This run uses the IHP SG13G2 PDK with a modified .lib file. The gates' delay, capacitance and power values were changed, so the results differ from those of the original IHP SG13G2. The other PDK files (.lef, .gds, wire RC) are unchanged.

### config.mk
export PLATFORM = ihp-sg13g2
export DESIGN_NAME = mmio_uart_tx
export DESIGN_NICKNAME = d
export VERILOG_FILES = /design/src/rtl/mmio_uart_tx_pkg.sv /design/src/rtl/sync_fifo.sv /design/src/rtl/mmio_uart_tx.sv
export SDC_FILE = /design/constraint.sdc
export NUM_CORES = 1
export LEC_CHECK = 0
export BUFFER_PORTS_ARGS = -buffer_cell sg13g2_buf_2
export CAP_MARGIN = 5
export CORE_UTILIZATION = 30
export CTS_CLUSTER_DIAMETER = 100
export DETAILED_ROUTE_END_ITERATION = 16
export LIB_FILES = /design/modified/sg13g2_stdcell_typ_1p20V_25C.lib
export PLACE_DENSITY = 0.58
export SLEW_MARGIN = 15
export SYNTH_ARGS = -nofsm -noshare
export SYNTH_HDL_FRONTEND = slang
export SYNTH_SLANG_ARGS = --single-unit
### constraint.sdc
create_clock -name clk -period 2.45 [get_ports clk]
set_input_delay 0.1225 -clock clk [delete_from_list [all_inputs] [get_ports clk]]
set_output_delay 0.1225 -clock clk [all_outputs]
set_load 0.005 [all_outputs]
### src/rtl/mmio_uart_tx_pkg.sv
// Shared register map, status bit positions and FSM encodings for the
// memory-mapped UART transmitter. A future RX block can import the same map.
package mmio_uart_tx_pkg;

    // Default base of the 16-byte register window (only addr[31:4] is decoded)
    localparam logic [31:0] UART_BASE = 32'h1000_0000;

    // Word offsets inside the window, taken from addr[3:2]
    localparam logic [1:0] OFF_TXDATA = 2'd0;
    localparam logic [1:0] OFF_STATUS = 2'd1;
    localparam logic [1:0] OFF_BAUD   = 2'd2;
    localparam logic [1:0] OFF_IEN    = 2'd3;

    // STATUS register bit positions
    localparam int ST_BUSY    = 0;
    localparam int ST_FULL    = 1;
    localparam int ST_EMPTY   = 2;
    localparam int ST_OVF     = 3;
    localparam int ST_CNT_LSB = 8;

    // Transmit FSM state encodings
    localparam logic [1:0] S_IDLE  = 2'd0;
    localparam logic [1:0] S_START = 2'd1;
    localparam logic [1:0] S_DATA  = 2'd2;
    localparam logic [1:0] S_STOP  = 2'd3;

    typedef struct packed {
        logic [3:0] count;
        logic       ovf;
        logic       empty;
        logic       full;
        logic       busy;
    } uart_status_t;

    // Places the status fields at their register bit positions; the rest read 0
    function automatic logic [31:0] pack_status(input uart_status_t s);
        logic [31:0] r;
        r = '0;
        r[ST_BUSY]                    = s.busy;
        r[ST_FULL]                    = s.full;
        r[ST_EMPTY]                   = s.empty;
        r[ST_OVF]                     = s.ovf;
        r[ST_CNT_LSB+3:ST_CNT_LSB]    = s.count;
        return r;
    endfunction

    // A divisor of 0 would stall the bit counter, so it is stored as 1
    function automatic logic [15:0] clamp_div(input logic [15:0] w);
        return (w == 16'd0) ? 16'd1 : w;
    endfunction

endpackage

### src/rtl/sync_fifo.sv
// Single-clock FIFO with push/pop/full/empty/count. Read data is the head
// entry (first-word fall-through) so a consumer can pop and use it in the
// same cycle. A push into a full FIFO is accepted only when a pop happens
// in the same cycle. Reset is synchronous and active-low.
module sync_fifo #(
    parameter int WIDTH = 8,
    parameter int DEPTH = 8
) (
    input  logic                       clk,
    input  logic                       rst,
    input  logic                       push,
    input  logic                       pop,
    input  logic [WIDTH-1:0]           din,
    output logic [WIDTH-1:0]           dout,
    output logic                       full,
    output logic                       empty,
    output logic [$clog2(DEPTH):0]     count
);

    localparam int PW = $clog2(DEPTH);
    localparam int CW = PW + 1;

    logic [WIDTH-1:0] mem [DEPTH];
    logic [PW-1:0]    wr_ptr_reg;
    logic [PW-1:0]    rd_ptr_reg;
    logic [CW-1:0]    count_reg;
    logic             push_ok;
    logic             pop_ok;

    assign full    = (count_reg == CW'(DEPTH));
    assign empty   = (count_reg == '0);
    assign count   = count_reg;
    assign push_ok = push & (~full | pop);
    assign pop_ok  = pop & ~empty;
    assign dout    = mem[rd_ptr_reg];

    // Storage write; contents need no reset because count guards every read
    always_ff @(posedge clk) begin
        if (push_ok) begin
            mem[wr_ptr_reg] <= din;
        end
    end

    // Pointers wrap naturally since DEPTH is a power of two
    always_ff @(posedge clk) begin
        if (!rst) begin
            wr_ptr_reg <= '0;
            rd_ptr_reg <= '0;
            count_reg  <= '0;
        end else begin
            if (push_ok) begin
                wr_ptr_reg <= wr_ptr_reg + 1'b1;
            end
            if (pop_ok) begin
                rd_ptr_reg <= rd_ptr_reg + 1'b1;
            end
            case ({push_ok, pop_ok})
                2'b10:   count_reg <= count_reg + 1'b1;
                2'b01:   count_reg <= count_reg - 1'b1;
                default: count_reg <= count_reg;
            endcase
        end
    end

endmodule

### src/rtl/mmio_uart_tx.sv
// Memory-mapped 8N1 UART transmitter on the core data bus.
//   0x0 TXDATA (write pushes wdata[7:0], reads 0)
//   0x4 STATUS (busy/full/empty/overflow/count; any write clears overflow)
//   0x8 BAUD   (clk cycles per bit, 0 stored as 1)
//   0xC IEN    (only when UART_TX_IRQ_EN is defined, otherwise reads 0)
// Optional feature macro: UART_TX_IRQ_EN adds the IEN register and irq port.
// rdata is zero outside the window so the SoC can OR it with dmem data.
module mmio_uart_tx
    import mmio_uart_tx_pkg::*;
#(
    parameter logic [31:0] BASE_ADDR   = UART_BASE,
    parameter int          FIFO_DEPTH  = 8,
    parameter logic [15:0] DEFAULT_DIV = 16'd868
) (
    input  logic        clk,
    input  logic        rst,
    input  logic [31:0] addr,
    input  logic [31:0] wdata,
    input  logic        we,
    output logic [31:0] rdata,
    output logic        tx
`ifdef UART_TX_IRQ_EN
    ,
    output logic        irq
`endif
);

    localparam int CW = $clog2(FIFO_DEPTH) + 1;

    // Bus decode
    logic       sel;
    logic [1:0] off;
    logic       wr_txdata;
    logic       wr_status;
    logic       wr_baud;

    assign sel       = (addr[31:4] == BASE_ADDR[31:4]);
    assign off       = addr[3:2];
    assign wr_txdata = we & sel & (off == OFF_TXDATA);
    assign wr_status = we & sel & (off == OFF_STATUS);
    assign wr_baud   = we & sel & (off == OFF_BAUD);

    // Byte lanes and upper data bits that no register uses
    logic unused_bits;
    assign unused_bits = ^{addr[1:0], wdata[31:16]};

    // FIFO
    logic          fifo_pop;
    logic [7:0]    fifo_dout;
    logic          fifo_full;
    logic          fifo_empty;
    logic [CW-1:0] fifo_count;

    // Transmit state
    logic [1:0]  state_reg;
    logic [15:0] cnt_reg;
    logic [15:0] bit_div_reg;
    logic [7:0]  shift_reg;
    logic [2:0]  bit_idx_reg;
    logic        tx_reg;
    logic        busy;

    // Control registers
    logic [15:0] div_reg;
    logic        overflow_reg;

    assign busy     = (state_reg != S_IDLE);
    assign fifo_pop = ~busy & ~fifo_empty;
    assign tx       = tx_reg;

    sync_fifo #(
        .WIDTH (8),
        .DEPTH (FIFO_DEPTH)
    ) u_fifo (
        .clk   (clk),
        .rst   (rst),
        .push  (wr_txdata),
        .pop   (fifo_pop),
        .din   (wdata[7:0]),
        .dout  (fifo_dout),
        .full  (fifo_full),
        .empty (fifo_empty),
        .count (fifo_count)
    );

    // Count field is 4 bits wide: zero-extend small FIFOs bit by bit
    logic [3:0] count4;
    for (genvar gi = 0; gi < 4; gi++) begin : g_cnt
        if (gi < CW) begin : g_bit
            assign count4[gi] = fifo_count[gi];
        end else begin : g_zero
            assign count4[gi] = 1'b0;
        end
    end

    // Sticky overflow: a push into a full FIFO with no pop loses the byte
    always_ff @(posedge clk) begin
        if (!rst) begin
            overflow_reg <= 1'b0;
        end else if (wr_txdata && fifo_full && !fifo_pop) begin
            overflow_reg <= 1'b1;
        end else if (wr_status) begin
            overflow_reg <= 1'b0;
        end
    end

    // Baud divisor register; frames in flight use their own latched copy
    always_ff @(posedge clk) begin
        if (!rst) begin
            div_reg <= DEFAULT_DIV;
        end else if (wr_baud) begin
            div_reg <= clamp_div(wdata[15:0]);
        end
    end

    // Frame serializer: start bit, 8 data bits LSB first, stop bit
    always_ff @(posedge clk) begin
        if (!rst) begin
            state_reg   <= S_IDLE;
            cnt_reg     <= '0;
            bit_div_reg <= 16'd1;
            shift_reg   <= '0;
            bit_idx_reg <= '0;
            tx_reg      <= 1'b1;
        end else begin
            case (state_reg)
                S_IDLE: begin
                    if (!fifo_empty) begin
                        shift_reg   <= fifo_dout;
                        bit_div_reg <= div_reg;
                        cnt_reg     <= div_reg - 16'd1;
                        tx_reg      <= 1'b0;
                        state_reg   <= S_START;
                    end
                end
                S_START: begin
                    if (cnt_reg == 16'd0) begin
                        tx_reg      <= shift_reg[0];
                        cnt_reg     <= bit_div_reg - 16'd1;
                        bit_idx_reg <= 3'd0;
                        state_reg   <= S_DATA;
                    end else begin
                        cnt_reg <= cnt_reg - 16'd1;
                    end
                end
                S_DATA: begin
                    if (cnt_reg == 16'd0) begin
                        cnt_reg <= bit_div_reg - 16'd1;
                        if (bit_idx_reg == 3'd7) begin
                            tx_reg    <= 1'b1;
                            state_reg <= S_STOP;
                        end else begin
                            shift_reg   <= {1'b0, shift_reg[7:1]};
                            tx_reg      <= shift_reg[1];
                            bit_idx_reg <= bit_idx_reg + 3'd1;
                        end
                    end else begin
                        cnt_reg <= cnt_reg - 16'd1;
                    end
                end
                S_STOP: begin
                    if (cnt_reg == 16'd0) begin
                        state_reg <= S_IDLE;
                    end else begin
                        cnt_reg <= cnt_reg - 16'd1;
                    end
                end
                default: begin
                    state_reg <= S_IDLE;
                    tx_reg    <= 1'b1;
                end
            endcase
        end
    end

`ifdef UART_TX_IRQ_EN
    logic [1:0] ien_reg;
    logic       irq_reg;

    assign irq = irq_reg;

    // Interrupt enable register
    always_ff @(posedge clk) begin
        if (!rst) begin
            ien_reg <= 2'b00;
        end else if (we && sel && (off == OFF_IEN)) begin
            ien_reg <= wdata[1:0];
        end
    end

    // Registered interrupt: drained-and-idle or overflow, each maskable
    always_ff @(posedge clk) begin
        if (!rst) begin
            irq_reg <= 1'b0;
        end else begin
            irq_reg <= (ien_reg[0] & fifo_empty & ~busy) |
                       (ien_reg[1] & overflow_reg);
        end
    end
`endif

    // Read mux, purely from address and state
    always_comb begin
        rdata = '0;
        if (sel) begin
            case (off)
                OFF_STATUS: rdata = pack_status('{count: count4,
                                                  ovf:   overflow_reg,
                                                  empty: fifo_empty,
                                                  full:  fifo_full,
                                                  busy:  busy});
                OFF_BAUD:   rdata = {16'd0, div_reg};
`ifdef UART_TX_IRQ_EN
                OFF_IEN:    rdata = {30'd0, ien_reg};
`else
                OFF_IEN:    rdata = '0;
`endif
                default:    rdata = '0;
            endcase
        end
    end

endmodule

### ihp-sg13g2_excerpts/config.mk
# Excerpt of ihp-sg13g2/config.mk
# A value set with ?= is a default, which the design's own settings replace.
export DONT_USE_CELLS += \
sg13g2_lgcp_1 \
sg13g2_sighold \
sg13g2_slgcp_1 \
sg13g2_dfrbp_2
export CORE_MARGIN ?= 17.5
export PLACE_DENSITY ?= 0.65
export MIN_ROUTING_LAYER    ?= Metal2
export MAX_ROUTING_LAYER    ?= Metal5
### ihp-sg13g2_excerpts/tech.lef
# Excerpt of ihp-sg13g2/lef/sg13g2_tech.lef
LAYER Metal1
  TYPE ROUTING ;
  DIRECTION HORIZONTAL ;
  PITCH 0.42 ;
  WIDTH 0.16 ;
END Metal1
LAYER Metal2
  TYPE ROUTING ;
  DIRECTION VERTICAL ;
  PITCH 0.48 ;
  WIDTH 0.20 ;
END Metal2
LAYER Metal3
  TYPE ROUTING ;
  DIRECTION HORIZONTAL ;
  PITCH 0.42 ;
  WIDTH 0.20 ;
END Metal3
LAYER Metal4
  TYPE ROUTING ;
  DIRECTION VERTICAL ;
  PITCH 0.48 ;
  WIDTH 0.20 ;
END Metal4
LAYER Metal5
  TYPE ROUTING ;
  DIRECTION HORIZONTAL ;
  PITCH 0.42 ;
  WIDTH 0.20 ;
END Metal5
# Excerpt of ihp-sg13g2/lef/sg13g2_stdcell.lef
SITE CoreSite
  CLASS CORE ;
  SIZE 0.48 BY 3.78 ;
END CoreSite
### ihp-sg13g2_excerpts/setRC.tcl
# Excerpt of ihp-sg13g2/setRC.tcl
# kohm/um and pF/um, for estimates until the routed wires are extracted.
set_layer_rc -layer Metal2 -resistance 2.53519E-03 -capacitance 1.69121E-04
set_layer_rc -layer Metal3 -resistance 1.54329E-03 -capacitance 1.82832E-04
set_layer_rc -layer Metal4 -resistance 6.31424E-04 -capacitance 1.66454E-04
set_layer_rc -layer Metal5 -resistance 6.84051E-04 -capacitance 8.57431E-05
set_wire_rc -signal -resistance 2.07259E-03 -capacitance 1.73072E-04
set_wire_rc -clock -resistance 2.48603E-03 -capacitance 1.44812E-04
### ihp-sg13g2_excerpts/modified/cells.lib
/* modified .lib (not the original values) */
/* An excerpt, not the whole library; the values are the modified ones that the flow read. It holds,
   for a selection of cell families, the type with the most instances after synthesis of the first
   run. Some cells of the worst setup path after layout of the first run are included. Delay tables
   are given for some arcs of that path, cut to the rows and columns near its slews and loads. Where
   several tables fit an arc's edges, the slowest sets its delay; tables that set no delay on this
   path are left out. The other tables are samples, cut to their first index points. Other cells,
   attributes and tables are omitted. */
/* /design/modified/sg13g2_stdcell_typ_1p20V_25C.lib (modified) */
library (sg13g2_stdcell_typ_1p20V_25C) {
  delay_model : table_lookup;
  capacitive_load_unit (1,pf);
  leakage_power_unit : "1pW";
  time_unit : "1ns";
  voltage_unit : "1V";
  input_threshold_pct_fall : 50;
  input_threshold_pct_rise : 50;
  nom_voltage : 1.2;
  output_threshold_pct_fall : 50;
  output_threshold_pct_rise : 50;
  slew_lower_threshold_pct_fall : 20;
  slew_lower_threshold_pct_rise : 20;
  slew_upper_threshold_pct_fall : 80;
  slew_upper_threshold_pct_rise : 80;
  power_lut_template (POWER_7x7ds1) {
    variable_1 : input_transition_time;
    variable_2 : total_output_net_capacitance;
  }
  lu_table_template (TIMING_DELAY_7x7ds1) {
    variable_1 : input_net_transition;
    variable_2 : total_output_net_capacitance;
  }
  power_lut_template (passive_POWER_7x1ds1) {
    variable_1 : input_transition_time;
  }
  cell (sg13g2_a21oi_1) {
    area : 9.072;
    cell_leakage_power : 148.82;
    pin (Y) {
      direction : "output";
      function : "!((A1*A2)+B1)";
      max_capacitance : 0.3;
    }
    pin (A1) {
      direction : "input";
      capacitance : 0.00289336;
    }
    pin (A2) {
      direction : "input";
      capacitance : 0.00292751;
    }
    pin (B1) {
      direction : "input";
      capacitance : 0.00276316;
    }
  }
  cell (sg13g2_a22oi_1) {
    area : 10.8486;
    pin (Y) {
      direction : "output";
      function : "!((A1*A2)+(B1*B2))";
      max_capacitance : 0.3;
      timing () {
        related_pin : "B1";
        timing_sense : negative_unate;
        timing_type : combinational;
        when : "(A1 * !A2)";
        cell_fall (TIMING_DELAY_7x7ds1) {
          index_1 ("0.174, 0.3294");
          index_2 ("0.001, 0.0234, 0.039");
          values ( \
            "0.097707, 0.243641, 0.325536", \
            "0.123363, 0.306257, 0.398242" \
          );
        }
      }
    }
    pin (A1) {
      direction : "input";
      capacitance : 0.00297947;
    }
    pin (A2) {
      direction : "input";
      capacitance : 0.00297186;
    }
    pin (B1) {
      direction : "input";
      capacitance : 0.00291636;
    }
    pin (B2) {
      direction : "input";
      capacitance : 0.00289477;
    }
  }
  cell (sg13g2_and2_1) {
    area : 9.072;
    cell_leakage_power : 138.986;
    pin (X) {
      direction : "output";
      function : "(A*B)";
      max_capacitance : 0.3;
      timing () {
        related_pin : "A";
        timing_sense : positive_unate;
        timing_type : combinational;
        cell_rise (TIMING_DELAY_7x7ds1) {
          index_1 ("0.0186, 0.0966, 0.174");
          index_2 ("0.001, 0.0234");
          values ( \
            "0.0994462, 0.202623", \
            "0.147731, 0.252368", \
            "0.179416, 0.285293" \
          );
        }
      }
    }
    pin (A) {
      direction : "input";
      capacitance : 0.00335618;
    }
    pin (B) {
      direction : "input";
      capacitance : 0.00334768;
    }
  }
  cell (sg13g2_buf_1) {
    area : 7.2576;
    cell_leakage_power : 180.92;
    pin (X) {
      direction : "output";
      function : "A";
      max_capacitance : 0.3;
      timing () {
        related_pin : "A";
        timing_sense : positive_unate;
        timing_type : combinational;
        cell_fall (TIMING_DELAY_7x7ds1) {
          index_1 ("0.0186, 0.0966, 0.174, 0.3294");
          index_2 ("0.001, 0.0234");
          values ( \
            "0.0674538, 0.1381", \
            "0.109416, 0.181934", \
            "0.134939, 0.209234", \
            "0.169888, 0.249074" \
          );
        }
      }
    }
    pin (A) {
      direction : "input";
      capacitance : 0.00233129;
    }
  }
  cell (sg13g2_dfrbpq_1) {
    area : 48.9888;
    cell_leakage_power : 663.671;
    pin (Q) {
      direction : "output";
      function : "IQ";
      max_capacitance : 0.3;
      timing () {
        related_pin : "CLK";
        timing_sense : non_unate;
        timing_type : rising_edge;
        cell_fall (TIMING_DELAY_7x7ds1) {
          index_1 ("0.0186, 0.0966");
          index_2 ("0.0234, 0.039");
          values ( \
            "0.280218, 0.3266", \
            "0.330783, 0.377348" \
          );
        }
      }
    }
    pin (CLK) {
      direction : "input";
      capacitance : 0.00301895;
      internal_power () {
        rise_power (passive_POWER_7x1ds1) {
          index_1 ("0.0186, 0.0966, 0.174");
          values ( \
            "0.0122619, 0.0118332, 0.0118625" \
          );
        }
      }
    }
    pin (D) {
      direction : "input";
      capacitance : 0.00154739;
    }
    pin (RESET_B) {
      direction : "input";
      capacitance : 0.00554446;
    }
    ff (IQ,IQN) {
      clear : "RESET_B'";
      clocked_on : "CLK";
      next_state : "D";
    }
  }
  cell (sg13g2_inv_1) {
    area : 5.4432;
    cell_leakage_power : 139.867;
    pin (Y) {
      direction : "output";
      function : "!(A)";
      max_capacitance : 0.3;
      timing () {
        related_pin : "A";
        timing_sense : negative_unate;
        timing_type : combinational;
        cell_rise (TIMING_DELAY_7x7ds1) {
          index_1 ("0.0186, 0.0966, 0.174");
          index_2 ("0.001, 0.0234");
          values ( \
            "0.0275567, 0.113762", \
            "0.0533768, 0.170688", \
            "0.0662755, 0.21578" \
          );
        }
      }
    }
    pin (A) {
      direction : "input";
      capacitance : 0.00369901;
    }
  }
  cell (sg13g2_mux2_1) {
    area : 18.144;
    cell_leakage_power : 349.801;
    pin (X) {
      direction : "output";
      function : "(!S*A0)+(S*A1)";
      max_capacitance : 0.3;
      timing () {
        related_pin : "A0";
        timing_sense : positive_unate;
        timing_type : combinational;
        cell_rise (TIMING_DELAY_7x7ds1) {
          index_1 ("0.0186, 0.0966, 0.174");
          index_2 ("0.001, 0.0234");
          values ( \
            "0.128308, 0.243", \
            "0.185985, 0.301217", \
            "0.225233, 0.341916" \
          );
        }
      }
      internal_power () {
        related_pin : "S";
        rise_power (POWER_7x7ds1) {
          index_1 ("0.0186, 0.0966");
          index_2 ("0.001, 0.0234, 0.039");
          values ( \
            "0.0150674, 0.0156992, 0.0157449", \
            "0.0149158, 0.0155156, 0.0156125" \
          );
        }
      }
    }
    pin (A0) {
      direction : "input";
      capacitance : 0.00264152;
    }
    pin (A1) {
      direction : "input";
      capacitance : 0.00274038;
    }
    pin (S) {
      direction : "input";
      capacitance : 0.00479779;
    }
  }
  cell (sg13g2_nand2_1) {
    area : 7.2576;
    cell_leakage_power : 95.8698;
    pin (Y) {
      direction : "output";
      function : "!(A*B)";
      max_capacitance : 0.3;
      internal_power () {
        related_pin : "B";
        rise_power (POWER_7x7ds1) {
          index_1 ("0.0186, 0.0966");
          index_2 ("0.001, 0.0234, 0.039");
          values ( \
            "0.00203324, 0.00218702, 0.0021613", \
            "0.00187423, 0.00204513, 0.00205055" \
          );
        }
      }
    }
    pin (A) {
      direction : "input";
      capacitance : 0.00375171;
    }
    pin (B) {
      direction : "input";
      capacitance : 0.00387156;
    }
  }
  cell (sg13g2_nand4_1) {
    area : 10.8864;
    pin (Y) {
      direction : "output";
      function : "!(A*B*C*D)";
      max_capacitance : 0.3;
      timing () {
        related_pin : "A";
        timing_sense : negative_unate;
        timing_type : combinational;
        cell_fall (TIMING_DELAY_7x7ds1) {
          index_1 ("0.174, 0.3294, 0.6408");
          index_2 ("0.001, 0.0234");
          values ( \
            "0.146452, 0.435953", \
            "0.184414, 0.522467", \
            "0.240031, 0.660047" \
          );
        }
      }
    }
    pin (A) {
      direction : "input";
      capacitance : 0.00373234;
    }
    pin (B) {
      direction : "input";
      capacitance : 0.00391344;
    }
    pin (C) {
      direction : "input";
      capacitance : 0.00393779;
    }
    pin (D) {
      direction : "input";
      capacitance : 0.00389914;
    }
  }
  cell (sg13g2_nor2_1) {
    area : 7.2576;
    cell_leakage_power : 129.361;
    pin (Y) {
      direction : "output";
      function : "!(A+B)";
      max_capacitance : 0.3;
    }
    pin (A) {
      direction : "input";
      capacitance : 0.00389207;
    }
    pin (B) {
      direction : "input";
      capacitance : 0.0037364;
    }
  }
  cell (sg13g2_nor4_1) {
    area : 10.8864;
    pin (Y) {
      direction : "output";
      function : "!(A+B+C+D)";
      max_capacitance : 0.3;
      timing () {
        related_pin : "B";
        timing_sense : negative_unate;
        timing_type : combinational;
        cell_rise (TIMING_DELAY_7x7ds1) {
          index_1 ("0.0186, 0.0966, 0.174");
          index_2 ("0.001, 0.0234, 0.039");
          values ( \
            "0.167569, 0.570502, 0.847198", \
            "0.205413, 0.610202, 0.887801", \
            "0.23072, 0.641918, 0.920099" \
          );
        }
      }
    }
    pin (A) {
      direction : "input";
      capacitance : 0.00382304;
    }
    pin (B) {
      direction : "input";
      capacitance : 0.00384384;
    }
    pin (C) {
      direction : "input";
      capacitance : 0.00380458;
    }
    pin (D) {
      direction : "input";
      capacitance : 0.00362572;
    }
  }
  cell (sg13g2_o21ai_1) {
    area : 9.072;
    cell_leakage_power : 259.612;
    pin (Y) {
      direction : "output";
      function : "!((A1+A2)*B1)";
      max_capacitance : 0.3;
      timing () {
        related_pin : "A1";
        timing_sense : negative_unate;
        timing_type : combinational;
        cell_rise (TIMING_DELAY_7x7ds1) {
          index_1 ("0.0186, 0.0966, 0.174, 0.3294");
          index_2 ("0.001, 0.0234");
          values ( \
            "0.0748625, 0.250462", \
            "0.10679, 0.286756", \
            "0.12755, 0.317817", \
            "0.157002, 0.374664" \
          );
        }
      }
    }
    pin (A1) {
      direction : "input";
      capacitance : 0.00448416;
    }
    pin (A2) {
      direction : "input";
      capacitance : 0.004443;
    }
    pin (B1) {
      direction : "input";
      capacitance : 0.00426881;
    }
  }
  cell (sg13g2_or3_1) {
    area : 12.7008;
    cell_leakage_power : 262.134;
    pin (X) {
      direction : "output";
      function : "(A+B+C)";
      max_capacitance : 0.3;
      timing () {
        related_pin : "A";
        timing_sense : positive_unate;
        timing_type : combinational;
        cell_rise (TIMING_DELAY_7x7ds1) {
          index_1 ("0.0186, 0.0966");
          index_2 ("0.001, 0.0234");
          values ( \
            "0.125885, 0.257784", \
            "0.205612, 0.33828" \
          );
        }
      }
    }
    pin (A) {
      direction : "input";
      capacitance : 0.00324279;
    }
    pin (B) {
      direction : "input";
      capacitance : 0.00315954;
    }
    pin (C) {
      direction : "input";
      capacitance : 0.00300385;
    }
  }
  cell (sg13g2_tiehi) {
    area : 7.2576;
    cell_leakage_power : 85.9378;
    pin (L_HI) {
      direction : "output";
      function : "1";
    }
  }
  cell (sg13g2_xor2_1) {
    area : 14.5152;
    cell_leakage_power : 308.644;
    pin (X) {
      direction : "output";
      function : "(A^B)";
      max_capacitance : 0.3;
      timing () {
        related_pin : "B";
        timing_sense : positive_unate;
        timing_type : combinational;
        when : "!A";
        cell_rise (TIMING_DELAY_7x7ds1) {
          index_1 ("0.0966, 0.174, 0.3294, 0.6408");
          index_2 ("0.001, 0.0234, 0.039");
          values ( \
            "0.20492, 0.457093, 0.630066", \
            "0.246013, 0.498334, 0.671285", \
            "0.306685, 0.559625, 0.732989", \
            "0.392045, 0.649985, 0.824037" \
          );
        }
      }
    }
    pin (A) {
      direction : "input";
      capacitance : 0.00683687;
    }
    pin (B) {
      direction : "input";
      capacitance : 0.00611138;
    }
  }
}
(results with the modified .lib)
Word level (Yosys, flattened, before mapping) --
Memories as Yosys holds them, arrays and structs flattened. A register that Yosys moved wholly into a read port is not among the register bits. Cells that the tools add are included. Widths: inputs -> output; s select.
Cells by class: div/mod/pow operators 0, shift-type cells 0, multiplexer cells 33, order comparisons 0, bitwise operators 11, reductions and logical operators 21, $add $sub $neg 8, eq/ne operators 17, multiply operators 0
Operators with widths (number):
- $mux 16 | 5
- $pmux 16 s3 | 1
- $sub 16x1->16 const B | 3
- $logic_not 16->1 | 2
- $pmux 16 s2 | 1
- $eq 28x25->1 const B | 1
- $mux 8 | 3
- $pmux 8 s2 | 1
- $mux 3 | 5
- $ne 2x2->1 const B | 7
- $reduce_and 4->1 | 3
- $mux 2 | 5
- $reduce_bool 2->1 | 5
- $add 3x1->3 const B | 3
- $eq 2x2->1 const B | 4
- $mux 1 | 8
- $pmux 2 s4 | 1
- $pmux 4 s2 | 1
- $and 1x1->1 | 7
- $eq 2x1->1 const B | 3
- $pmux 3 s2 | 1
- $reduce_and 5->1 | 1
- $add 4x1->4 const B | 1
- $eq 4x4->1 const B | 1
- 12 further kinds | 17
Storage, ports and cells: bits in read-only memories 0, output and inout bits 33, input port bits 67, memory bits (writable) 64, bits in latches 0, register bits 73, memories 1
Memories:
- u_fifo.mem | words 8, bits a word 8, rd ports 1, clocked after Yosys merged registers in 1, wr ports 1, line sync_fifo.sv:23 | logic [WIDTH-1:0] mem [DEPTH];

Logic depth before layout (Yosys ltp) --
Gate-level depths: netlist of the first run.
word-level depth 7, depth in mapped cells 10, mapped depth without buffers 6

Hierarchy --
From an unflattened synthesis of the first run, not the netlist that was laid out.
Unflattened totals: cells, all modules 811, area, all modules 14414.6 µm²
By module, submodules not included:
- mmio_uart_tx | instances 1, cells an instance 561, area an instance 7806.6 µm²
- sync_fifo | instances 1, cells an instance 250, area an instance 6608.0 µm²

Least setup slack after synthesis of the first run --
Ideal clock, no wire load.
kind input to register, from input addr[7], to memory u_fifo.mem[1][1], setup time 175 ps, buffers on the path 2, slack -9 ps, stages on the path 8, required time 2275 ps, arrival 2284 ps, cells stage by stage nor4_2 nand4_1 or3_1 buf_4 nor4_2 and4_1 buf_8 mux2_1
On the way: longest elaborated chain between the ends 6
Ends and longest elaborated chain:
- start, declared | line mmio_uart_tx.sv:17 | input logic [31:0] addr,
- $eq 28x25->1 | line mmio_uart_tx.sv:37 | assign sel = (addr[31:4] == BASE_ADDR[31:4]);
- $and 1x1->1 (2 in a row) | line mmio_uart_tx.sv:39 | assign wr_txdata = we & sel & (off == OFF_TXDATA);
- $and 1x1->1 | line sync_fifo.sv:33 | assign push_ok = push & (~full | pop);
- $mux 1 | line sync_fifo.sv:39 | if (push_ok) begin
- $mux 1 (implied by the code) | line sync_fifo.sv:40 | mem[wr_ptr_reg] <= din;
- end, declared | line sync_fifo.sv:23
No other way between the ends.

Worst setup path in the final report of the first run --
from register bit_div_reg[5], to register cnt_reg[14]
On the way: longest elaborated chain between the ends 3
Ends and longest elaborated chain:
- start, declared | line mmio_uart_tx.sv:57 | logic [15:0] bit_div_reg;
- start signal, assigned | line mmio_uart_tx.sv:130 | bit_div_reg <= div_reg;
- $sub 16x1->16 | line mmio_uart_tx.sv:139, mmio_uart_tx.sv:148
- $mux 16 | line mmio_uart_tx.sv:137, mmio_uart_tx.sv:147
- $pmux 16 s3 | line mmio_uart_tx.sv:126 | case (state_reg)
- end signal, assigned | line mmio_uart_tx.sv:139 | cnt_reg <= bit_div_reg - 16'd1;
- end signal, assigned | line mmio_uart_tx.sv:143 | cnt_reg <= cnt_reg - 16'd1;
- end signal, assigned | line mmio_uart_tx.sv:148 | cnt_reg <= bit_div_reg - 16'd1;
- end, declared | line mmio_uart_tx.sv:56 | logic [15:0] cnt_reg;
No other way between the ends. A chain may end at the register's enable or synchronous reset.

Use of the excerpt's cells after synthesis of the first run --
Cells by type:
- dfrbpq_1 | number 140, area of all instances 6858.4 µm²
- nand2_1 | number 107, area of all instances 776.6 µm²
- buf_1 | number 90, area of all instances 653.2 µm²
- mux2_1 | number 68, area of all instances 1233.8 µm²
- o21ai_1 | number 61, area of all instances 553.4 µm²
- a21oi_1 | number 52, area of all instances 471.7 µm²
- nor2_1 | number 40, area of all instances 290.3 µm²
- xor2_1 | number 17, area of all instances 246.8 µm²
- a22oi_1 | number 17, area of all instances 184.4 µm²
- nand4_1 | number 16, area of all instances 174.2 µm²
- nor4_1 | number 16, area of all instances 174.2 µm²
- and2_1 | number 16, area of all instances 145.2 µm²
- inv_1 | number 16, area of all instances 87.1 µm²
- or3_1 | number 7, area of all instances 88.9 µm²
- tiehi | number 1, area of all instances 7.3 µm²
- types not in the excerpt (21) | number 165, area of all instances 2353.3 µm²
- all cells | number 829, area of all instances 14298.6 µm²

Worst setup path after layout of the first run, arc by arc --
Loads are pin plus wire capacitance. Wire resistance can move a delay away from a plain table lookup.
Launch: kind register to register, clock arrival at the launching flip-flop 0.4920 ns
Arcs:
- dfrbpq_1 | arc CLK->Q, edges rise->fall, wire delay to the input 0.0000 ns, input slew 0.0317 ns, fanout 5, output load 0.0284 pF, arc delay 0.3034 ns
- nor4_1 | arc B->Y, edges fall->rise, wire delay to the input 0.0004 ns, input slew 0.1243 ns, fanout 2, output load 0.0117 pF, arc delay 0.4087 ns
- nand4_1 | arc A->Y, edges rise->fall, wire delay to the input 0.0002 ns, input slew 0.3749 ns, fanout 1, output load 0.0044 pF, arc delay 0.2449 ns
- buf_1 | arc A->X, edges fall->fall, wire delay to the input 0.0000 ns, input slew 0.1998 ns, fanout 2, output load 0.0132 pF, arc delay 0.1816 ns
- buf_1 | arc A->X, edges fall->fall, wire delay to the input 0.0002 ns, input slew 0.0686 ns, fanout 4, output load 0.0218 pF, arc delay 0.1608 ns
- nor3_1 | arc C->Y, edges fall->rise, wire delay to the input 0.0001 ns, input slew 0.0971 ns, fanout 2, output load 0.0118 pF, arc delay 0.2698 ns
- xor2_1 | arc B->X, edges rise->rise, wire delay to the input 0.0001 ns, input slew 0.2867 ns, fanout 1, output load 0.0095 pF, arc delay 0.3864 ns
- a22oi_1 | arc B1->Y, edges rise->fall, wire delay to the input 0.0002 ns, input slew 0.2317 ns, fanout 1, output load 0.0063 pF, arc delay 0.1447 ns
- o21ai_1 | arc A1->Y, edges fall->rise, wire delay to the input 0.0001 ns, input slew 0.1050 ns, fanout 1, output load 0.0022 pF, arc delay 0.1189 ns
End of the path: arrival 2.7125 ns, required time 2.7714 ns, slack 0.0589 ns

(results with the modified .lib)
==> results of run 1 <==
==> layout by cell type, fill, tap and decap left out, drive strengths merged <==
cell type    count
dfrbpq         140
xnor2           13
nand4           16
or2              1
a21oi           52
and2            16
xor2            17
nand3           33
a22oi           17
mux2            68
nor2b            5
mux4            16
and4             5
nor2            41
nor4            24
a21o             6
and3             3
or4              2
a221oi           6
nand2          108
or3              7
nor3            28
tiehi          140
nand3b           5
inv             16
buf            242
nand2b          17
tielo           16
dlygate4sd3     15
o21ai           61
==> what timing repair did <==
action	4_1_cts	5_1_grt
hold buffers	15	0
setup endpoints to repair	0	14
resized for setup	0	5
setup buffers	0	6
endpoints found under the hold margin	20	0
==> stage by stage <==
stage	total power, mW	util (%)	std cells
after floorplan	5.191	-	983
after global placement	5.686	34.25	1054
after detailed placement	5.692	34.25	1054
after CTS	8.988	38.21	1130
after global routing	9.334	38.39	1136
final	9.010	38.39	1136
==> layer usage <==
metal | up-vias | track usage, % | wire (um)
Metal5 | - | 0 | 11
Metal4 | 2 | 0.04725 | 601
Metal3 | 126 | 9.956 | 13390
Metal2 | 2995 | 15.03 | 15800
Metal1 | 3458 | - | -
==> logic make-up (layout without fill, tap and decap cells) <==
logic type | after synthesis | count (layout)
xor+xnor | 30 | 30
other cells | 2 | 156
buf+inv | 120 | 273
mux | 84 | 84
simple gates | 311 | 311
flops | 140 | 140
compound gates | 142 | 142
==> path summary, 6_finish.rpt <==
check                                     from            to  slack [ps]  cells past startpoint
worst max register to register  bit_div_reg[5]   cnt_reg[14]          60                      8
worst max-delay path            bit_div_reg[5]   cnt_reg[14]          60                      8
worst min register to register    shift_reg[2]  shift_reg[2]         410                      2
worst min-delay path                  wdata[5]    div_reg[5]          30                      3
==> worst max-delay path: cells and delay by family (launching register included) <==
family	cells	cell delay [ps]
AOI/OAI and AO/OA	2	260
xor gates and xnor gates	1	390
and+or+nand+nor	3	920
buffers and inverters	2	340
DFF	1	300
==> cell type report <==
| type | instances | share of cell area [%] |
|---|---|---|
| flip-flops and latches | 140 | 38.06 |
| tie cells | 156 | 6.281 |
| multi-input cells | 567 | 36.12 |
| repair buffers | 196 | 10.11 |
| inverters | 16 | 0.4832 |
| clock buffers | 61 | 8.949 |
==> power by group <==
part,internal (mW),switching (mW)
combinational,0.907,0.988
sequential,3.69,0.144
clock,2.40,0.874
total,7.00,2.01
==> impl_metrics.json, run 1 <==
{
  "status": "finished, violations left",
  "violations": "fanout limit",
  "track_usage_pct": 6.128,
  "synthFlopType": "dfrbpq_1",
  "drtIter0Drc": 287,
  "yosys.area.top_type_share_pct": 47.97,
  "synth_xor_area_share_pct": 3.045,
  "yosysMostFrequentCell": "dfrbpq_1",
  "start_util_pct": 30.45,
  "ys_seq_area_share_pct": 47.97,
  "post-route-cell-area_um2": 18020,
  "p_leak_nw": 2824,
  "syn_avg_cell_area_um2": 17.25,
  "yosysUniqueCellTypes": 36,
  "multi_input_area_um2": 6510,
  "placementRows": 57,
  "n_fill_cell": 2932,
  "worst_slew_pin_slew_ps": 546.8,
  "taps": 0,
  "ys_ff_latch": 140,
  "hpwlAfterDp_mm": 22.93,
  "cts-root-buf": "buf_8",
  "setup-tns-final_ps": 0,
  "synthTopCellsByArea": "dfrbpq_1 (48%), mux2_1 (8.6%), nand2_1 (5.4%)",
  "fanout_violations": 1,
  "drc": 0,
  "finClkSkew_ps": 9.161,
  "crit_chain": "nor4_1, nand4_1, buf_1, buf_1, nor3_1, xor2_1, a22oi_1, o21ai_1",
  "end_kind": "flip-flop",
  "h-tree-depth": 5,
  "synth-simple-area-share_pct": 19.76,
  "regArea_um2": 6860,
  "drv_slew": 0,
  "port_buffers": 65,
  "vias": 6581,
  "firstDrtPassIters": 4,
  "cap_violations": 0,
  "die_h_um": 253.3,
  "slowest_stage": "nor4_1",
  "ios": 100,
  "power_density_nw_per_um2": 499.9,
  "synth_commonest_cells": "dfrbpq_1 (140), nand2_1 (107), buf_1 (90)",
  "die-area_um2": 64170,
  "fin_crit_sh_pct": 97.60,
  "fmax_ghz": 0.4182,
  "overflow": 0,
  "nets": 1193,
  "synth_area_leader_cell": "dfrbpq_1",
  "cp_max_fo": 5,
  "clk_pin_slew_worst_paths_ps": 30,
  "worst_slack_ps": 58.91,
  "post-place-ws_ps": -5.135,
  "cts_max_path_buffers": 3,
  "largest-register": "u_fifo.mem",
  "core_area_um2": 46950,
  "drt-wirelength-per-cell_um": 26.24,
  "cts_made_buffers": 49,
  "wirelength_mm": 29.80,
  "antenna_cells": 0,
  "cp_data_required_time_ps": 2770,
  "syn_inst": 829,
  "arrival_ps": 2710,
  "ant_nets": 0,
  "grt_max_degree": 17,
  "max-slew-margin-rel_pct": 78.19,
  "start_kind": "flip-flop",
  "grt_pass1_vias": 6839,
  "synthMuxAreaShare_pct": 12.89,
  "hold_path_class": "in -> reg",
  "antenna_found_initial": 0,
  "tritoncts": "built",
  "drive_above_1_share_pct": 14.08,
  "grt_pass1_wl_mm": 45.97,
  "max_stage_delay_ps": 410,
  "crit_type": "reg -> reg",
  "gp_congestion": 0.5820,
  "holdWs_ps": 25.05,
  "synth_compound_area_share_pct": 9.601,
  "largest_reg_flops": 64,
  "synth_comb_area_leader": "simple AND/OR/NAND/NOR gates",
  "critPathMostFrequentCell": "buf_1",
  "vias_per_cell": 5.793,
  "clk_latency_ps": 500,
  "syn_to_final_growth_pct": 26.05,
  "cts_sinks": 140,
  "placed_cell_area_um2": 16080,
  "hold_viol_final": 0,
  "die_w_um": 253.3,
  "ir_drop_v": 0.005789,
  "synth_warnings": 1,
  "fin_crit_ps": 2391,
  "setup_viol": 0,
  "syn_area_um2": 14300
}
Note: power is estimated with default switching activity, not from simulation.
==> run 2, diff against run 1 <==
PLACE_DENSITY = 0.56   (was 0.58)
SKIP_CTS_REPAIR_TIMING = 1   (was not set)
clock period = 2.2 ns   (was 2.45 ns; I/O delays follow)
(results with the modified .lib)
==> impl_metrics.json, run 2 (synthesized netlist as in run 1, its figures left out) <==
{
  "violations": "fanout limit",
  "utilization_pct": 39.77,
  "fanout_violations": 1,
  "hold_viol_final": 0,
  "die_h_um": 253.3,
  "max_stage_delay_ps": 250,
  "hold_path_class": "in -> reg",
  "metal3_usage_pct": 10.39,
  "port_buffers": 65,
  "setup_viol": 0,
  "largest-register": "u_fifo.mem",
  "n_fill_cell": 2921,
  "post-place-ws_ps": -262.9,
  "largest_reg_flops": 64,
  "core_area_um2": 46950,
  "power_switching_share_pct": 22.62,
  "setup-tns-final_ps": 0,
  "cap_violations": 0,
  "end_kind": "flip-flop",
  "wirelength_mm": 31.47,
  "start_kind": "flip-flop",
  "power_frac_clock_pct": 35.6,
  "p_seq_share_pct": 41.1,
  "final_common_cell": "tiehi",
  "power_density_nw_per_um2": 552.1,
  "ios": 100,
  "total_power_mw": 10.31,
  "cts_sinks": 140,
  "max-slew-margin-rel_pct": 78.76,
  "antenna_found_initial": 0,
  "cp_max_fo": 4,
  "overflow": 0,
  "layout_common_cells": "tiehi (140), dfrbpq_1 (138), buf_1 (129)",
  "cp_data_required_time_ps": 2520,
  "busiest_layer": "Metal2",
  "nets": 1256,
  "h-tree-depth": 5,
  "worst_slack_ps": 50.51,
  "vias": 6867,
  "drt-wirelength-per-cell_um": 26.25,
  "cts-root-buf": "buf_8",
  "fin_crit_sh_pct": 97.70,
  "tritoncts": "built",
  "ir_drop_v": 0.01406,
  "drtIter0Drc": 368,
  "die-area_um2": 64170,
  "taps": 0,
  "finClkSkew_ps": 9.048,
  "worst_slew_pin_slew_ps": 532.7,
  "syn_to_final_growth_pct": 30.59,
  "gp_congestion": 0.4876,
  "firstDrtPassIters": 4,
  "crit_chain": "buf_2, nor4_2, buf_2, nand2_2, buf_8, nor3_2, buf_2, nand3b_1, nand4_1, nand3_1",
  "ant_nets": 0,
  "combinationalPowerShare_pct": 23.3,
  "clk_pin_slew_worst_paths_ps": 40,
  "clk_latency_ps": 500,
  "rsz0062_at_grt": "yes",
  "p_leak_nw": 2772,
  "grt_pass1_vias": 7046,
  "cts_max_path_buffers": 3,
  "slowest_stage": "dfrbpq_1",
  "die_w_um": 253.3,
  "status": "finished, violations left",
  "p_int_mw": 7.975,
  "start_util_pct": 30.45,
  "vias_per_cell": 5.727,
  "track_usage_pct": 6.424,
  "fmax_ghz": 0.4652,
  "switchingPower_mw": 2.332,
  "use_metal2_pct": 15.82,
  "use_metal4_pct": 0.04050,
  "crit_type": "reg -> reg",
  "drc": 0,
  "drv_slew": 0,
  "antenna_cells": 0,
  "critPathMostFrequentCell": "buf_2",
  "fin_crit_ps": 2149,
  "arrival_ps": 2470,
  "cts_made_buffers": 49,
  "drive_above_1_share_pct": 17.26,
  "hpwlAfterDp_mm": 23.60,
  "holdWs_ps": 18.09,
  "placementRows": 57,
  "grt_pass1_wl_mm": 47.92,
  "grt_max_degree": 17
}
-- run 2: changes by cell type in the layout (fill, tap and decap cells not counted), sizes merged --
cell         before  now
buf             242  304
dlygate4sd3      15   16
-- run 2: stage by stage --
step / instance area [um2] / cells
after floorplan: 15490 / 983
final: 18670 / 1199
after CTS: 18120 / 1161
after global placement: 16510 / 1100
after global routing: 18670 / 1199
after detailed placement: 16510 / 1100
-- run 2: path summary, 6_finish.rpt --
path	startpoint	endpoint	slack, ps	cells after the start
worst max-delay path	cnt_reg[10]	cnt_reg[13]	50	10
worst min-delay path	wdata[2]	div_reg[2]	20	3
worst max register to register	cnt_reg[10]	cnt_reg[13]	50	10
worst min register to register	shift_reg[0]	shift_reg[0]	410	2
-- run 2: layer usage --
metal,share of wire (%),routed length (um),up-vias
Metal4,3.0,932,0
Metal1,-,-,3572
Metal5,0,0,-
Metal3,44,13760,133
Metal2,53,16780,3162
-- run 2: cell type report --
class / instances / area (um2) / share of cell area (%)
clock buffers: 61 / 1613 / 8.638
multi-input cells: 567 / 6610 / 35.40
inverters: 16 / 87.09 / 0.4664
tie cells: 156 / 1132 / 6.063
repair buffers: 259 / 2370 / 12.69
flip-flops and latches: 140 / 6862 / 36.75
-- run 2: worst max-delay path: cells and delay by family, from the launching register on --
family	cells	cell delay (ps)
buffers and inverters	4	710
DFF	1	250
and+or+nand+nor	6	1000
-- run 2: power groups by stage --
stage / clock network, mW / logic (mW) / registers [mW]
floorplan: 0 / 1.56 / 4.23
global placement: 0 / 2.18 / 4.27
detailed placement: 0 / 2.17 / 4.27
CTS: 3.71 / 2.19 / 4.23
global route: 3.84 / 2.60 / 4.25
finish: 3.67 / 2.41 / 4.23
==> run 3, diff against run 2 <==
PLACE_DENSITY = 0.58   (was 0.56)
clock period = 1.7 ns   (was 2.2 ns; I/O delays follow)
(results with the modified .lib)
==> impl_metrics.json, run 3 (synthesized netlist as in run 1, its figures left out) <==
{
  "drive_above_1_share_pct": 27.71,
  "fmax_ghz": 0.4737,
  "hold_path_class": "in -> reg",
  "hold_depth": 3,
  "taps": 0,
  "final_common_cell": "buf_1",
  "rsz0062_at_grt": "yes",
  "grt_pass1_wl_mm": 50.61,
  "syn_to_final_growth_pct": 44.39,
  "fin_crit_sh_pct": 124.2,
  "track_usage_pct": 6.819,
  "setup_viol": 144,
  "die_h_um": 253.3,
  "vias_per_cell": 5.534,
  "ant_nets": 0,
  "ir_drop_v": 0.02856,
  "finClkSkew_ps": 13.49,
  "dr_wl_metal4_mm": 1.217,
  "ios": 100,
  "hold_viol_final": 0,
  "clk_latency_ps": 510,
  "nets": 1356,
  "antenna_found_initial": 0,
  "endpoint": "bit_idx_reg[1]",
  "placed_cell_area_um2": 17480,
  "grt_max_degree": 17,
  "cts_max_path_buffers": 3,
  "cp_max_fo": 3,
  "violations": "fanout limit, setup timing",
  "wirelength_mm": 34.21,
  "largest-register": "u_fifo.mem",
  "wl_metal2_mm": 19.15,
  "drtIter0Drc": 435,
  "gp_congestion": 0.4736,
  "antenna_cells": 0,
  "critPathLaunch": "cnt_reg[1]",
  "drt-wirelength-per-cell_um": 26.33,
  "n_fill_cell": 2808,
  "worst_slew_pin_slew_ps": 487.6,
  "end_kind": "flip-flop",
  "wl_metal3_mm": 13.81,
  "r2r_end": "bit_idx_reg[1]",
  "cts-root-buf": "buf_8",
  "cp_data_required_time_ps": 2040,
  "overflow": 0,
  "drv_slew": 0,
  "firstDrtPassIters": 4,
  "vias": 7189,
  "r2r_start": "cnt_reg[1]",
  "tritoncts": "built",
  "fin_crit_ps": 2111,
  "power_density_nw_per_um2": 707.4,
  "die_w_um": 253.3,
  "cts_made_buffers": 49,
  "holdWs_ps": 133.8,
  "start_util_pct": 30.45,
  "h-tree-depth": 5,
  "port_buffers": 65,
  "start_kind": "flip-flop",
  "grt_pass1_vias": 7286,
  "core_area_um2": 46950,
  "crit_type": "reg -> reg",
  "fanout_violations": 1,
  "p_leak_nw": 2652,
  "placementRows": 57,
  "rr_worst_depth": 10,
  "cap_violations": 0,
  "cts_sinks": 140,
  "largest_reg_flops": 64,
  "worst_slack_ps": -411.1,
  "post-route-cell-area_um2": 20650,
  "max-slew-margin-rel_pct": 80.55,
  "arrival_ps": 2450,
  "status": "finished, violations left",
  "die-area_um2": 64170,
  "drc": 0,
  "layout_common_cells": "buf_1 (169), tiehi (140), dfrbpq_1 (131)",
  "hpwlAfterDp_mm": 25.61,
  "clk_pin_slew_worst_paths_ps": 30,
  "r2r_setup_slack_ps": -410
}
## run 3: worst min-delay path by stage
stage	from	endpoint	slack, ps
floorplan	wdata[11]	div_reg[11]	230
global placement	rst	tx	350
detailed placement	wdata[11]	div_reg[11]	350
CTS	wdata[11]	div_reg[11]	-190
global route	wdata[4]	u_fifo.mem[7][4]	120
finish	wdata[4]	u_fifo.mem[7][4]	130
## run 3: through the flow
step                setup WS, ps  TNS, ps  cells  total power [mW]  util, %
floorplan                 -658.1   -43830    983             7.692        -
global placement          -621.6   -61000   1176             8.796    37.22
detailed placement        -735.1   -71850   1177             8.802    37.24
CTS                       -509.8   -36410   1238             13.56    40.67
global route              -578.1   -45760   1299             15.13    43.97
finish                    -411.1   -26380   1299             14.61    43.97
## run 3: final cells by class
class                      instances  area [um2]  share of cell area [%]
clock buffer                      61        1613                   7.813
inverter                          16       87.09                  0.4218
multi-input combinational        567        7018                   33.99
sequential                       140        6875                   33.30
tie                              156        1132                   5.484
timing repair buffer             359        3921                   18.99
## run 3: metal layers
layer / GRT usage (%) / share of wire, % / vias up
Metal5: 0 / 0.099 / -
Metal4: 0.1418 / 3.6 / 5
Metal3: 10.44 / 40 / 184
Metal2: 17.45 / 56 / 3212
Metal1: - / - / 3788
## run 3: critical path: stages, from the launching register on
cell,delay (ps)
dfrbpq_2,250
nor4_2,210
buf_2,200
buf_2,140
buf_8,90
and3_2,230
nand2_2,150
buf_8,150
or4_1,320
nand2_1,100
nor2_1,90
## run 3: power by group
part | switching [mW] | internal (mW) | total [mW]
Clock | 1.29 | 3.47 | 4.76
Combinational | 1.96 | 2.44 | 4.41
Sequential | 0.111 | 5.33 | 5.44
Total | 3.36 | 11.2 | 14.6
